<file path="src/rtl/ex_multicycle_ctrl_if.sv">
// ----------------------------------------------------------------------------
// ex_multicycle_ctrl_if
// Handshake bundle between the ID/EX pipeline and the multi-cycle sequencing
// controller.
//   stallreq_id : load-use hazard from ID (same-cycle)
//   mc_req      : EX holds a multi-cycle op
//   mc_cycles   : total EX cycles for that op
//   flush_i     : pipeline flush request
//   stall       : per-stage stall vector (bit0 PC .. bit4 MEM/WB, bit5 reserved)
//   flush_o     : flush to pipeline registers
//   mc_busy     : sequence in progress
//   mc_last     : final cycle of the multi-cycle op (EX commits)
//   mc_count    : current counter value
// master = pipeline side, slave = controller side.
// ----------------------------------------------------------------------------
interface ex_multicycle_ctrl_if #(
   parameter int CNT_W   = 6,
   parameter int STALL_W = 6
);
   logic               stallreq_id;
   logic               mc_req;
   logic [CNT_W-1:0]   mc_cycles;
   logic               flush_i;
   logic [STALL_W-1:0] stall;
   logic               flush_o;
   logic               mc_busy;
   logic               mc_last;
   logic [CNT_W-1:0]   mc_count;

   modport master (
      output stallreq_id, mc_req, mc_cycles, flush_i,
      input  stall, flush_o, mc_busy, mc_last, mc_count
   );

   modport slave (
      input  stallreq_id, mc_req, mc_cycles, flush_i,
      output stall, flush_o, mc_busy, mc_last, mc_count
   );
endinterface

</file>
<file path="src/rtl/ex_multicycle_ctrl.sv">
// ----------------------------------------------------------------------------
// ex_multicycle_ctrl
// Sequences multi-cycle EX operations (madd/msub, div) with a down-counter,
// merges the ID load-use stall request and drives the per-stage stall vector.
// A flush cancels any in-flight sequence.
// Ports:
//   clk  : clock
//   rst  : synchronous, active-high reset; forces all outputs to 0
//   bus  : ex_multicycle_ctrl_if.slave (see interface header)
//
// state | meaning
// ------+---------------------------------------------------------------
// IDLE  | no multi-cycle op in flight; accepts mc_req with mc_cycles >= 2
// RUN   | counting down; cnt holds remaining EX cycles, mc_last at cnt==1
// ----------------------------------------------------------------------------
module ex_multicycle_ctrl #(
   parameter int CNT_W   = 6,
   parameter int STALL_W = 6
) (
   input  logic                  clk,
   input  logic                  rst,
   ex_multicycle_ctrl_if.slave   bus
);

   localparam logic [STALL_W-1:0] STALL_NONE = '0;
   localparam logic [STALL_W-1:0] STALL_ID   = STALL_W'(6'b000111);
   localparam logic [STALL_W-1:0] STALL_EX   = STALL_W'(6'b001111);

   typedef enum logic {
      IDLE = 1'b0,
      RUN  = 1'b1
   } state_t;

   state_t             state, state_nxt;
   logic [CNT_W-1:0]   cnt, cnt_nxt;
   logic [STALL_W-1:0] stall_c;
   logic               last_c;
   logic [STALL_W-1:0] stall_id_c;

   assign stall_id_c = bus.stallreq_id ? STALL_ID : STALL_NONE;

   always_ff @(posedge clk) begin
      if (rst) begin
         state <= IDLE;
         cnt   <= '0;
      end else begin
         state <= state_nxt;
         cnt   <= cnt_nxt;
      end
   end

   always_comb begin
      state_nxt = state;
      cnt_nxt   = cnt;
      stall_c   = STALL_NONE;
      last_c    = 1'b0;

      if (bus.flush_i) begin
         state_nxt = IDLE;
         cnt_nxt   = '0;
      end else begin
         case (state)
            IDLE: begin
               // Ops of 0 or 1 cycles complete in a single EX cycle and
               // never enter RUN.
               if (bus.mc_req && (bus.mc_cycles >= CNT_W'(2))) begin
                  stall_c   = STALL_EX;
                  cnt_nxt   = bus.mc_cycles - CNT_W'(1);
                  state_nxt = RUN;
               end else begin
                  stall_c   = stall_id_c;
               end
            end
            RUN: begin
               if (cnt > CNT_W'(1)) begin
                  stall_c = STALL_EX;
                  cnt_nxt = cnt - CNT_W'(1);
               end else begin
                  // Final cycle: EX commits, so EX/MEM may advance; only
                  // the load-use request can still hold the front end.
                  last_c    = 1'b1;
                  stall_c   = stall_id_c;
                  cnt_nxt   = '0;
                  state_nxt = IDLE;
               end
            end
            default: begin
               state_nxt = IDLE;
               cnt_nxt   = '0;
            end
         endcase
      end
   end

   assign bus.stall    = rst ? STALL_NONE : stall_c;
   assign bus.flush_o  = bus.flush_i & ~rst;
   assign bus.mc_busy  = (state == RUN) & ~rst;
   assign bus.mc_last  = last_c & ~rst;
   assign bus.mc_count = rst ? '0 : cnt;

endmodule

</file>
<file path="src/flat_wrapper.sv">
// flat-port wrapper written by rule: the top's interface ports become plain ports
module ex_multicycle_ctrl_flat 
#(
   parameter int CNT_W   = 6,
   parameter int STALL_W = 6
)
  (clk, rst, bus_stallreq_id, bus_mc_req, bus_mc_cycles, bus_flush_i, bus_stall, bus_flush_o, bus_mc_busy, bus_mc_last, bus_mc_count);
  ex_multicycle_ctrl_if #(.CNT_W(CNT_W), .STALL_W(STALL_W)) bus_i ();
  input  logic clk;
  input  logic rst;
  input wire logic [$bits(bus_i.stallreq_id)-1:0] bus_stallreq_id;
  input wire logic [$bits(bus_i.mc_req)-1:0] bus_mc_req;
  input wire logic [$bits(bus_i.mc_cycles)-1:0] bus_mc_cycles;
  input wire logic [$bits(bus_i.flush_i)-1:0] bus_flush_i;
  output wire logic [$bits(bus_i.stall)-1:0] bus_stall;
  output wire logic [$bits(bus_i.flush_o)-1:0] bus_flush_o;
  output wire logic [$bits(bus_i.mc_busy)-1:0] bus_mc_busy;
  output wire logic [$bits(bus_i.mc_last)-1:0] bus_mc_last;
  output wire logic [$bits(bus_i.mc_count)-1:0] bus_mc_count;
  assign bus_i.stallreq_id = bus_stallreq_id;
  assign bus_i.mc_req = bus_mc_req;
  assign bus_i.mc_cycles = bus_mc_cycles;
  assign bus_i.flush_i = bus_flush_i;
  assign bus_stall = bus_i.stall;
  assign bus_flush_o = bus_i.flush_o;
  assign bus_mc_busy = bus_i.mc_busy;
  assign bus_mc_last = bus_i.mc_last;
  assign bus_mc_count = bus_i.mc_count;
  ex_multicycle_ctrl #(.CNT_W(CNT_W), .STALL_W(STALL_W)) u_core (.clk(clk), .rst(rst), .bus(bus_i));
endmodule
</file>
<file path="config.mk">
export PLATFORM = asap7
export DESIGN_NAME = ex_multicycle_ctrl_flat
export DESIGN_NICKNAME = d
export VERILOG_FILES = /design/src/rtl/ex_multicycle_ctrl_if.sv /design/src/rtl/ex_multicycle_ctrl.sv /design/src/flat_wrapper.sv
export SDC_FILE = /design/constraint.sdc
export NUM_CORES = 1
export LEC_CHECK = 0
export ABC_CLOCK_PERIOD_IN_PS = 305
export BUFFER_PORTS_ARGS = -buffer_cell BUFx2_ASAP7_75t_R
export CAP_MARGIN = 20
export CORE_MARGIN = 1.5
export CORE_UTILIZATION = 54
export CORNER = BC
export CTS_CLUSTER_SIZE = 28
export DETAILED_ROUTE_END_ITERATION = 7
export PLACE_DENSITY = 0.85
export SLEW_MARGIN = 20
export SYNTH_ARGS = -nofsm -noshare
export SYNTH_HDL_FRONTEND = slang
export SYNTH_SLANG_ARGS = --single-unit
export TNS_END_PERCENT = 20
</file>
<file path="constraint.sdc">
# times in ps, capacitances in fF
create_clock -name clk -period 305 [get_ports clk]
set_input_delay 15.25 -clock clk [delete_from_list [all_inputs] [get_ports clk]]
set_output_delay 15.25 -clock clk [all_outputs]
set_load 0.5 [all_outputs]
</file>
# After elaboration in Yosys (flattened, before gate mapping)
# Index checks and enable logic that the tools add are counted.
dict set report op_classes {
  n_reduce_logical 2
  n_shift 0
  bitwise_logic 5
  mul 0
  order_cmp 2
  n_mux 16
  n_div 0
  n_addsub 2
  n_eq_ne 1
}
# operator count
set op_table {}
lappend op_table {{6-bit 2-to-1 mux} 7}
lappend op_table {{6-bit case mux with 2 select lines} 2}
lappend op_table {{6-bit by 1-bit subtractor with 6-bit output, second input constant} 2}
lappend op_table {{6-bit by 2-bit greater-or-equal comparator with 1-bit output, second input constant} 1}
lappend op_table {{6-bit by 1-bit > comparator with 1-bit output, second input constant} 1}
lappend op_table {{1-bit 2-to-1 mux} 5}
lappend op_table {{1-bit bitwise AND} 3}
lappend op_table {{3-bit 2-to-1 mux} 1}
lappend op_table {{2-bit by 1-bit != test with 1-bit output, second input constant} 1}
lappend op_table {{1-bit inverter} 2}
lappend op_table {{1-bit case mux with 2 select lines} 1}
lappend op_table {{2-bit OR reduction} 1}
lappend op_table {{1-bit logical AND} 1}
dict set report totals {
  wordCells 30
  out_inout_bits 15
  ram_bits 0
  inputBits 11
  memories 0
  latchBits 0
  ff_bits 7
  romBits 0
}

# Logic depth before layout (Yosys ltp)
# Gate-level depths: netlist (run 1).
dict set report depth {
  depth_word 6
  mapped_depth 6
  depth_no_buf 4
}

# Worst setup path after synthesis (run 1)
# No wires, ideal clock.
dict set report synth_path {
  path_type {register -> output}
  from {register u_core.cnt[4]}
  to {output port bus_stall[1]}
  required_time_ps 289.8
  arrival_time_ps 150.0
  stages_incl_launch_ff 6
  slack_ps 139.7
  path_buffers 1
  path_cell_list {DFFHQNx1 -> AND5x2 -> NOR2x1 -> OR2x2 -> OA21x2 -> BUFx2}
}
dict set report synth_between {
  elab_chain_cells 5
}
# element line
set synth_lines {}
lappend synth_lines {{start: declaration} ex_multicycle_ctrl.sv:35} ;# logic [CNT_W-1:0] cnt, cnt_nxt;
lappend synth_lines {{start signal: assignment} ex_multicycle_ctrl.sv:48} ;# cnt <= cnt_nxt;
lappend synth_lines {{6-bit by 1-bit > comparator with 1-bit output} ex_multicycle_ctrl.sv:75} ;# if (cnt > CNT_W'(1)) begin
lappend synth_lines {{6-bit 2-to-1 mux} ex_multicycle_ctrl.sv:75}
lappend synth_lines {{6-bit case mux with 2 select lines} ex_multicycle_ctrl.sv:62} ;# case (state)
lappend synth_lines {{6-bit 2-to-1 mux} ex_multicycle_ctrl.sv:58} ;# if (bus.flush_i) begin
lappend synth_lines {{6-bit 2-to-1 mux} ex_multicycle_ctrl.sv:95} ;# assign bus.stall = rst ? STALL_NONE : stall_c;
lappend synth_lines {{end: declaration} flat_wrapper.sv:15} ;# output wire logic [$bits(bus_i.stall)-1:0] bus_stall;
# No other way between the ends.

# Worst setup path after layout (run 1)
dict set report layout_path {
  from {register u_core.cnt[1]}
  to {output port bus_stall[2]}
}
# The elaborated chain is that of the path after synthesis.

==> reports/qor.yml, run 1 <==
status:
  status: "finished, final reports clean"
detailed_routing:
  wirelength_um: 187
  first_pass_iters: 3
  wl_m2_um: 73
  ant_nets: 0
  vias: 770
  via_per_inst: 5.70
  wl_per_cell_um: 1.39
  drc: 0
  m3_length_um: 87
  drtIter0Drc: 14
  dr_wl_m4_um: 15
place:
  io_buffers: 23
  gp_congestion: 0.511
  pre_cts_ws_ps: 130
  post-dp-hpwl_um: 158
setup_path:
  cp.required_ps: 290
  worstPathArrival_ps: 192
  start_kind: "register"
  worstSetupEndpointType: "output port"
  cp_max_fo: 8
  crit_type: "register to output port"
power_and_ir_drop:
  pwr-share-clk: 0.294
  p_switching_w: 0.0000313
  seqPwrFrac: 0.385
  internal_power_w: 0.0000734
  p_comb_frac: 0.322
  peakVddDrop_mv: 1.95
  power.share.switching: 0.299
  power_w: 0.000105
  p_leak_nw: 7.02
  p_per_area_nw_per_um2: 8940
final_layout:
  layout_common_cells: "BUFx2, INVx1, NOR2x1"
  antennaDiodeCount: 0
  drive_gt1_frac: 0.438
  layout.nets: 117
  n_fill_cell: 107
  final_core_util: 0.686
  area_growth_pct: 19.5
  final_common_cell: "BUFx2"
timing:
  finClkSkew_ps: 1.18
  worst_slack_ps: 98.1
  max_slew_margin: 0.822
  tns_ps: 0
  fin_crit_sh: 0.678
  tightest_slew_ps: 56.9
  rsz0062_at_grt: "no"
  slew_viol_final: 0
  setup_viol: 0
  min_period_ps: 207
  fmax_ghz: 4.83
  hold_viol_final: 0
synthesis:
  synth_area_leaders: "DFFHQNx1, NOR2x1, XNOR2x2"
  netlist_instances: 88
  syn_avg_cell_area_um2: 0.111
  async_reset_ff_frac: 0
  netlist.area_leader.share: 0.208
  ys.flop_type: "DFFHQNx1"
  ys_ff_latch: 7
  yosysWarningCount: 1
  synth_area_um2: 9.80
  ys_seq_area_frac: 0.208
  ys_types: 30
  yosysTopAreaCell: "DFFHQNx1"
floorplan:
  die_h_um: 7.26
  fp.dieW_um: 7.26
  start_util: 0.574
  core_area_um2: 17.1
  die_area_um2: 52.7
  core.rowCount: 15
  pin_count: 26
min_path:
  min_path_type: "primary input to register"
cts:
  cts_resized: 0
  cts_buffer_depth: 2
  post-cts-setup-buffers: 0
  cts_tree: "done"
  cts_sinks: 7
  cts_hold_buf: 0
  cts_root_buf: "BUFx2"
  cts.clk_slew.worst_paths_ps: 11
  cts-htree-levels: 1
  clk_latency_ps: 28
  cts_buffers: 3
global_route:
  grt_pass1_wl_um: 313
  overflow: 0
  grt_max_degree: 13
  grt_pass1_vias: 742
  grtUsageTotal: 0.0474
run:
  max_cap_violations: 0
-- per-layer routing --
layer	vias up	track usage	part of all wire
M3	40	0.0902	0.47
M2	390	0.0955	0.39
M6	0	0	0
M5	0	0.0272	0.059
M7	-	0	0
M4	14	0.0195	0.080
M1	326	-	-
-- registers in the layout, indices dropped and copies added, names as in the netlist --
signal	flops
u_core.cnt	6
u_core.state	1
-- synth_stat cells, types with 2 or more instances --
| master | count |
|---|---|
| INVx1 | 12 |
| NOR2x1 | 9 |
| AO21x1 | 7 |
| DFFHQNx1 | 7 |
| AND2x2 | 6 |
| BUFx2 | 5 |
| AND3x1 | 4 |
| AO32x1 | 4 |
| BUFx3 | 4 |
| XNOR2x2 | 4 |
| NAND2x1 | 3 |
| AO221x1 | 2 |
| OA211x2 | 2 |
| OR3x1 | 2 |
| OR4x2 | 2 |
-- final timing paths --
check,startpoint,slack (ps),cells past startpoint,to
worst max-delay path,u_core.cnt[1],98,5,bus_stall[2]
worst max register to register,u_core.cnt[1],140,4,u_core.cnt[4]
worst min register to register,u_core.cnt[3],57,2,u_core.cnt[3]
worst min-delay path,bus_mc_req,27,4,u_core.cnt[5]
-- cell type report --
type	instances	area, µm²	area share
inverter	12	0.525	0.0448
multi-input combinational	57	6.21	0.531
sequential	7	2.04	0.174
tap	30	0.875	0.0747
tie	2	0.0875	0.00747
clock buffer	4	0.292	0.0249
timing repair buffer	23	1.68	0.143
-- logic make-up (layout without fill, tap and decap cells) --
kind of cell,count (synthesis),in the layout,synth area share
buffers and inverters,23,39,0.153
AO/OA/AOI/OAI,19,19,0.211
other,1,2,0.00446
AND/OR/NAND/NOR,33,33,0.339
XOR/XNOR,5,5,0.0833
flip-flops,7,7,0.208
-- per-stage QoR --
step	cell area (µm²)	instances	hold slack, ps
after global routing	11.7	135	26.9
after floorplan	9.84	89	36.7
after global placement	11.4	131	56.2
after CTS	11.7	135	26.2
after detailed placement	11.4	131	56.5
final	11.7	135	26.5
-- worst max-delay path, stage by stage (launching register included) --
cell and delay, ps:
DFFHQNx1 55, AND5x2 32, NOR2x1 18, OR2x2 25, OA21x2 19, BUFx2 14
-- power groups by stage --
stage / clock network (W) / registers, W / logic [W]
4_1_cts: 0.0000308 / 0.0000403 / 0.0000337
5_1_grt: 0.0000319 / 0.0000404 / 0.0000353
3_5_place_dp: 0 / 0.0000413 / 0.0000336
2_1_floorplan: 0 / 0.0000395 / 0.0000302
6_report: 0.0000307 / 0.0000402 / 0.0000337
3_3_place_gp: 0 / 0.0000412 / 0.0000334
Power figures use the tool's default switching activity.
==> run 2: changes to the inputs <==
--- a/config.mk
+++ b/config.mk
@@ -5,15 +5,15 @@
 export SDC_FILE = /design/constraint.sdc
 export NUM_CORES = 1
 export LEC_CHECK = 0
-export ABC_CLOCK_PERIOD_IN_PS = 305
+export ABC_CLOCK_PERIOD_IN_PS = 200
 export BUFFER_PORTS_ARGS = -buffer_cell BUFx2_ASAP7_75t_R
 export CAP_MARGIN = 20
 export CORE_MARGIN = 1.5
-export CORE_UTILIZATION = 54
+export CORE_UTILIZATION = 50
 export CORNER = BC
 export CTS_CLUSTER_SIZE = 28
 export DETAILED_ROUTE_END_ITERATION = 7
-export PLACE_DENSITY = 0.85
+export PLACE_DENSITY = 0.8
 export SLEW_MARGIN = 20
 export SYNTH_ARGS = -nofsm -noshare
 export SYNTH_HDL_FRONTEND = slang
==> constraint.sdc (replaced) <==
# times in ps, capacitances in fF
create_clock -name clk -period 200 [get_ports clk]
set_input_delay 10 -clock clk [delete_from_list [all_inputs] [get_ports clk]]
set_output_delay 10 -clock clk [all_outputs]
set_load 0.5 [all_outputs]
==> run 2 against run 1 <==
  * Hold slack worse by 5.5 ps
  * Core utilization is 0.48 points lower
  * Via count is 2.9% higher
  * Setup slack worse by 92 ps
  * Clock skew hardly changed
  * Highest routed layer unchanged
  * Count of clock-buffer cells in the layout stayed put
  * Total power is 54% higher
  * Wire length is 4.8% higher
  * Final area is 3.1% higher
==> reports/qor.yml, run 2 (same netlist as run 1, synthesis figures left out) <==
setup_path:
  cp.required_ps: 190  # -100 ps
  r2r_slack_ps: 38  # -102 ps
  cp_max_fo: 8  # unchanged
  worstSetupEndpointType: "output port"
  crit_buf_inv: 1  # unchanged
  start_kind: "register"
  cpLargestDelayFamily: "simple AND/OR/NAND/NOR gates"
  worstPathArrival_ps: 184  # -8 ps
  crit_chain: "AND5x2, NOR2x1, OR2x2, OA21x2, BUFx2"
  slowest_stage: "DFFHQNx1"
  crit_type: "register to output port"
  cpPeakStageDelay_ps: 47  # -8 ps
cts:
  cts_sinks: 7  # unchanged
  cts-htree-levels: 1  # unchanged
  cts_hold_buf: 0  # unchanged
  cts_buffers: 3  # unchanged
  cts_root_buf: "BUFx2"
  cts_buffer_depth: 2  # unchanged
  clk_latency_ps: 27  # about the same
  cts_tree: "done"
  cts.clk_slew.worst_paths_ps: 11  # about the same
detailed_routing:
  via_per_inst: 5.70  # -0.10%
  vias: 792  # +2.9%
  drc: 0  # unchanged
  wl_per_cell_um: 1.41  # +1.8%
  drtIter0Drc: 10  # -4
  ant_nets: 0  # unchanged
  first_pass_iters: 4  # +1
  wirelength_um: 196  # +4.8%
place:
  post-dp-hpwl_um: 164  # +3.8%
  io_buffers: 23  # unchanged
  pre_cts_ws_ps: 32.3  # -97.4 ps
  gp_congestion: 0.520  # +1.6%
timing:
  worst_slack_ps: 5.85  # -92.2 ps
  tightest_slew_ps: 53.6  # -3.35 ps
  max_slew_margin: 0.833  # +0.0105
  min_period_ps: 194
  fin_crit_sh: 0.971
  finClkSkew_ps: 1.19  # +0.0133 ps
  slew_viol_final: 0  # unchanged
  setup_viol: 0  # unchanged
  rsz0062_at_grt: "no"
  hold_viol_final: 0  # unchanged
  fmax_ghz: 5.15
  tns_ps: 0  # unchanged
global_route:
  grt_pass1_vias: 756  # +1.9%
  grt_max_degree: 13  # unchanged
  overflow: 0  # unchanged
  grt_pass1_wl_um: 324  # +3.5%
  grtUsageTotal: 0.0438  # -0.00353
power_and_ir_drop:
  internal_power_w: 0.000114  # +55%
  p_switching_w: 0.0000471  # +51%
  seqPwrFrac: 0.372  # -0.013
  p_leak_nw: 7.58  # +8.0%
  power.share.switching: 0.293  # -0.00604
  power_w: 0.000161  # +54%
  pwr-share-clk: 0.283  # -0.011
  p_comb_frac: 0.345  # +0.023
  peakVddDrop_mv: 3.05  # +56%
  p_per_area_nw_per_um2: 13300  # +49%
floorplan:
  pin_count: 26  # unchanged
  fp.dieW_um: 7.43  # +2.3%
  core_area_um2: 17.7  # +3.8%
  die_h_um: 7.43  # +2.3%
  core.rowCount: 15  # unchanged
  start_util: 0.553  # -0.0213
  die_area_um2: 55.1  # +4.7%
final_layout:
  n_fill_cell: 118  # +10%
  area_growth_pct: 23.2
  top_register: "u_core.cnt"
  reg.largest.list: "u_core.cnt (6), u_core.state (1)"
  final_common_cell: "BUFx2"
  layout_common_cells: "BUFx2, INVx1, NOR2x1"
  final_core_util: 0.681  # -0.00484
  layout.nets: 121  # +3.4%
  drive_gt1_frac: 0.468  # +0.0298
  antennaDiodeCount: 0  # unchanged
  largest_reg_flops: 6  # unchanged
status:
  status: "finished, final reports clean"
run:
  max_cap_violations: 0  # unchanged
min_path:
  min_path_type: "primary input to register"
-- run 2: cell count changes in the layout (fill, tap and decap cells not counted) --
| cell | delta |
|---|---|
| BUFx3 | +4 |
| DFFHQNx1 | -1 |
| DFFHQNx2 | +1 |
-- run 2: final timing paths --
path | from | to | cells past startpoint
min reg2reg | u_core.cnt[3] | u_core.cnt[3] | 2
max | u_core.cnt[3] | bus_stall[2] | 5
max reg2reg | u_core.cnt[0] | u_core.cnt[4] | 4
min | bus_mc_req | u_core.cnt[5] | 4
-- run 2: power groups by stage --
stage	registers (W)	logic (W)	clock network, W
floorplan	0.0000603	0.0000460	0
global placement	0.0000614	0.0000540	0
detailed placement	0.0000614	0.0000544	0
CTS	0.0000600	0.0000547	0.0000458
global route	0.0000600	0.0000578	0.0000471
finish	0.0000598	0.0000556	0.0000455
-- run 2: cell type report --
type                       count  area (µm²)  share of cell area
clock buffer                   4       0.292              0.0242
sequential                     7        2.06               0.170
inverter                      12       0.525              0.0435
tap                           30       0.875              0.0725
multi-input combinational     57        6.21               0.514
timing repair buffer          27        2.03               0.168
tie                            2      0.0875             0.00725
-- run 2: per-layer routing --
| layer | part of all wire | routed length, µm | track usage |
|---|---|---|---|
| M5 | 0.041 | 8 | 0.0250 |
| M4 | 0.12 | 24 | 0.0210 |
| M3 | 0.47 | 92 | 0.0881 |
| M2 | 0.36 | 70 | 0.0800 |
| M6 | 0 | 0 | 0 |
| M7 | 0 | 0 | 0 |
-- run 2: worst min-delay path, delay by kind of cell --
kind,cells,cell delay (ps)
compound gates,2,26
buf+inv,2,23
-- run 2: through the flow --
| stage | std cells | hold WS, ps | area (µm²) |
|---|---|---|---|
| floorplan | 89 | 30.8 | 9.84 |
| global placement | 134 | 51.0 | 11.7 |
| detailed placement | 134 | 51.1 | 11.7 |
| CTS | 138 | 20.9 | 12.0 |
| global route | 139 | 22.2 | 12.1 |
| finish | 139 | 21.0 | 12.1 |
-- run 2: what timing repair did --
action                                  4_1_cts  5_1_grt
endpoints found under the hold margin         0        0
endpoints found under the setup margin        0        3
resized for setup                             0        1
setup buffers                                 0        1
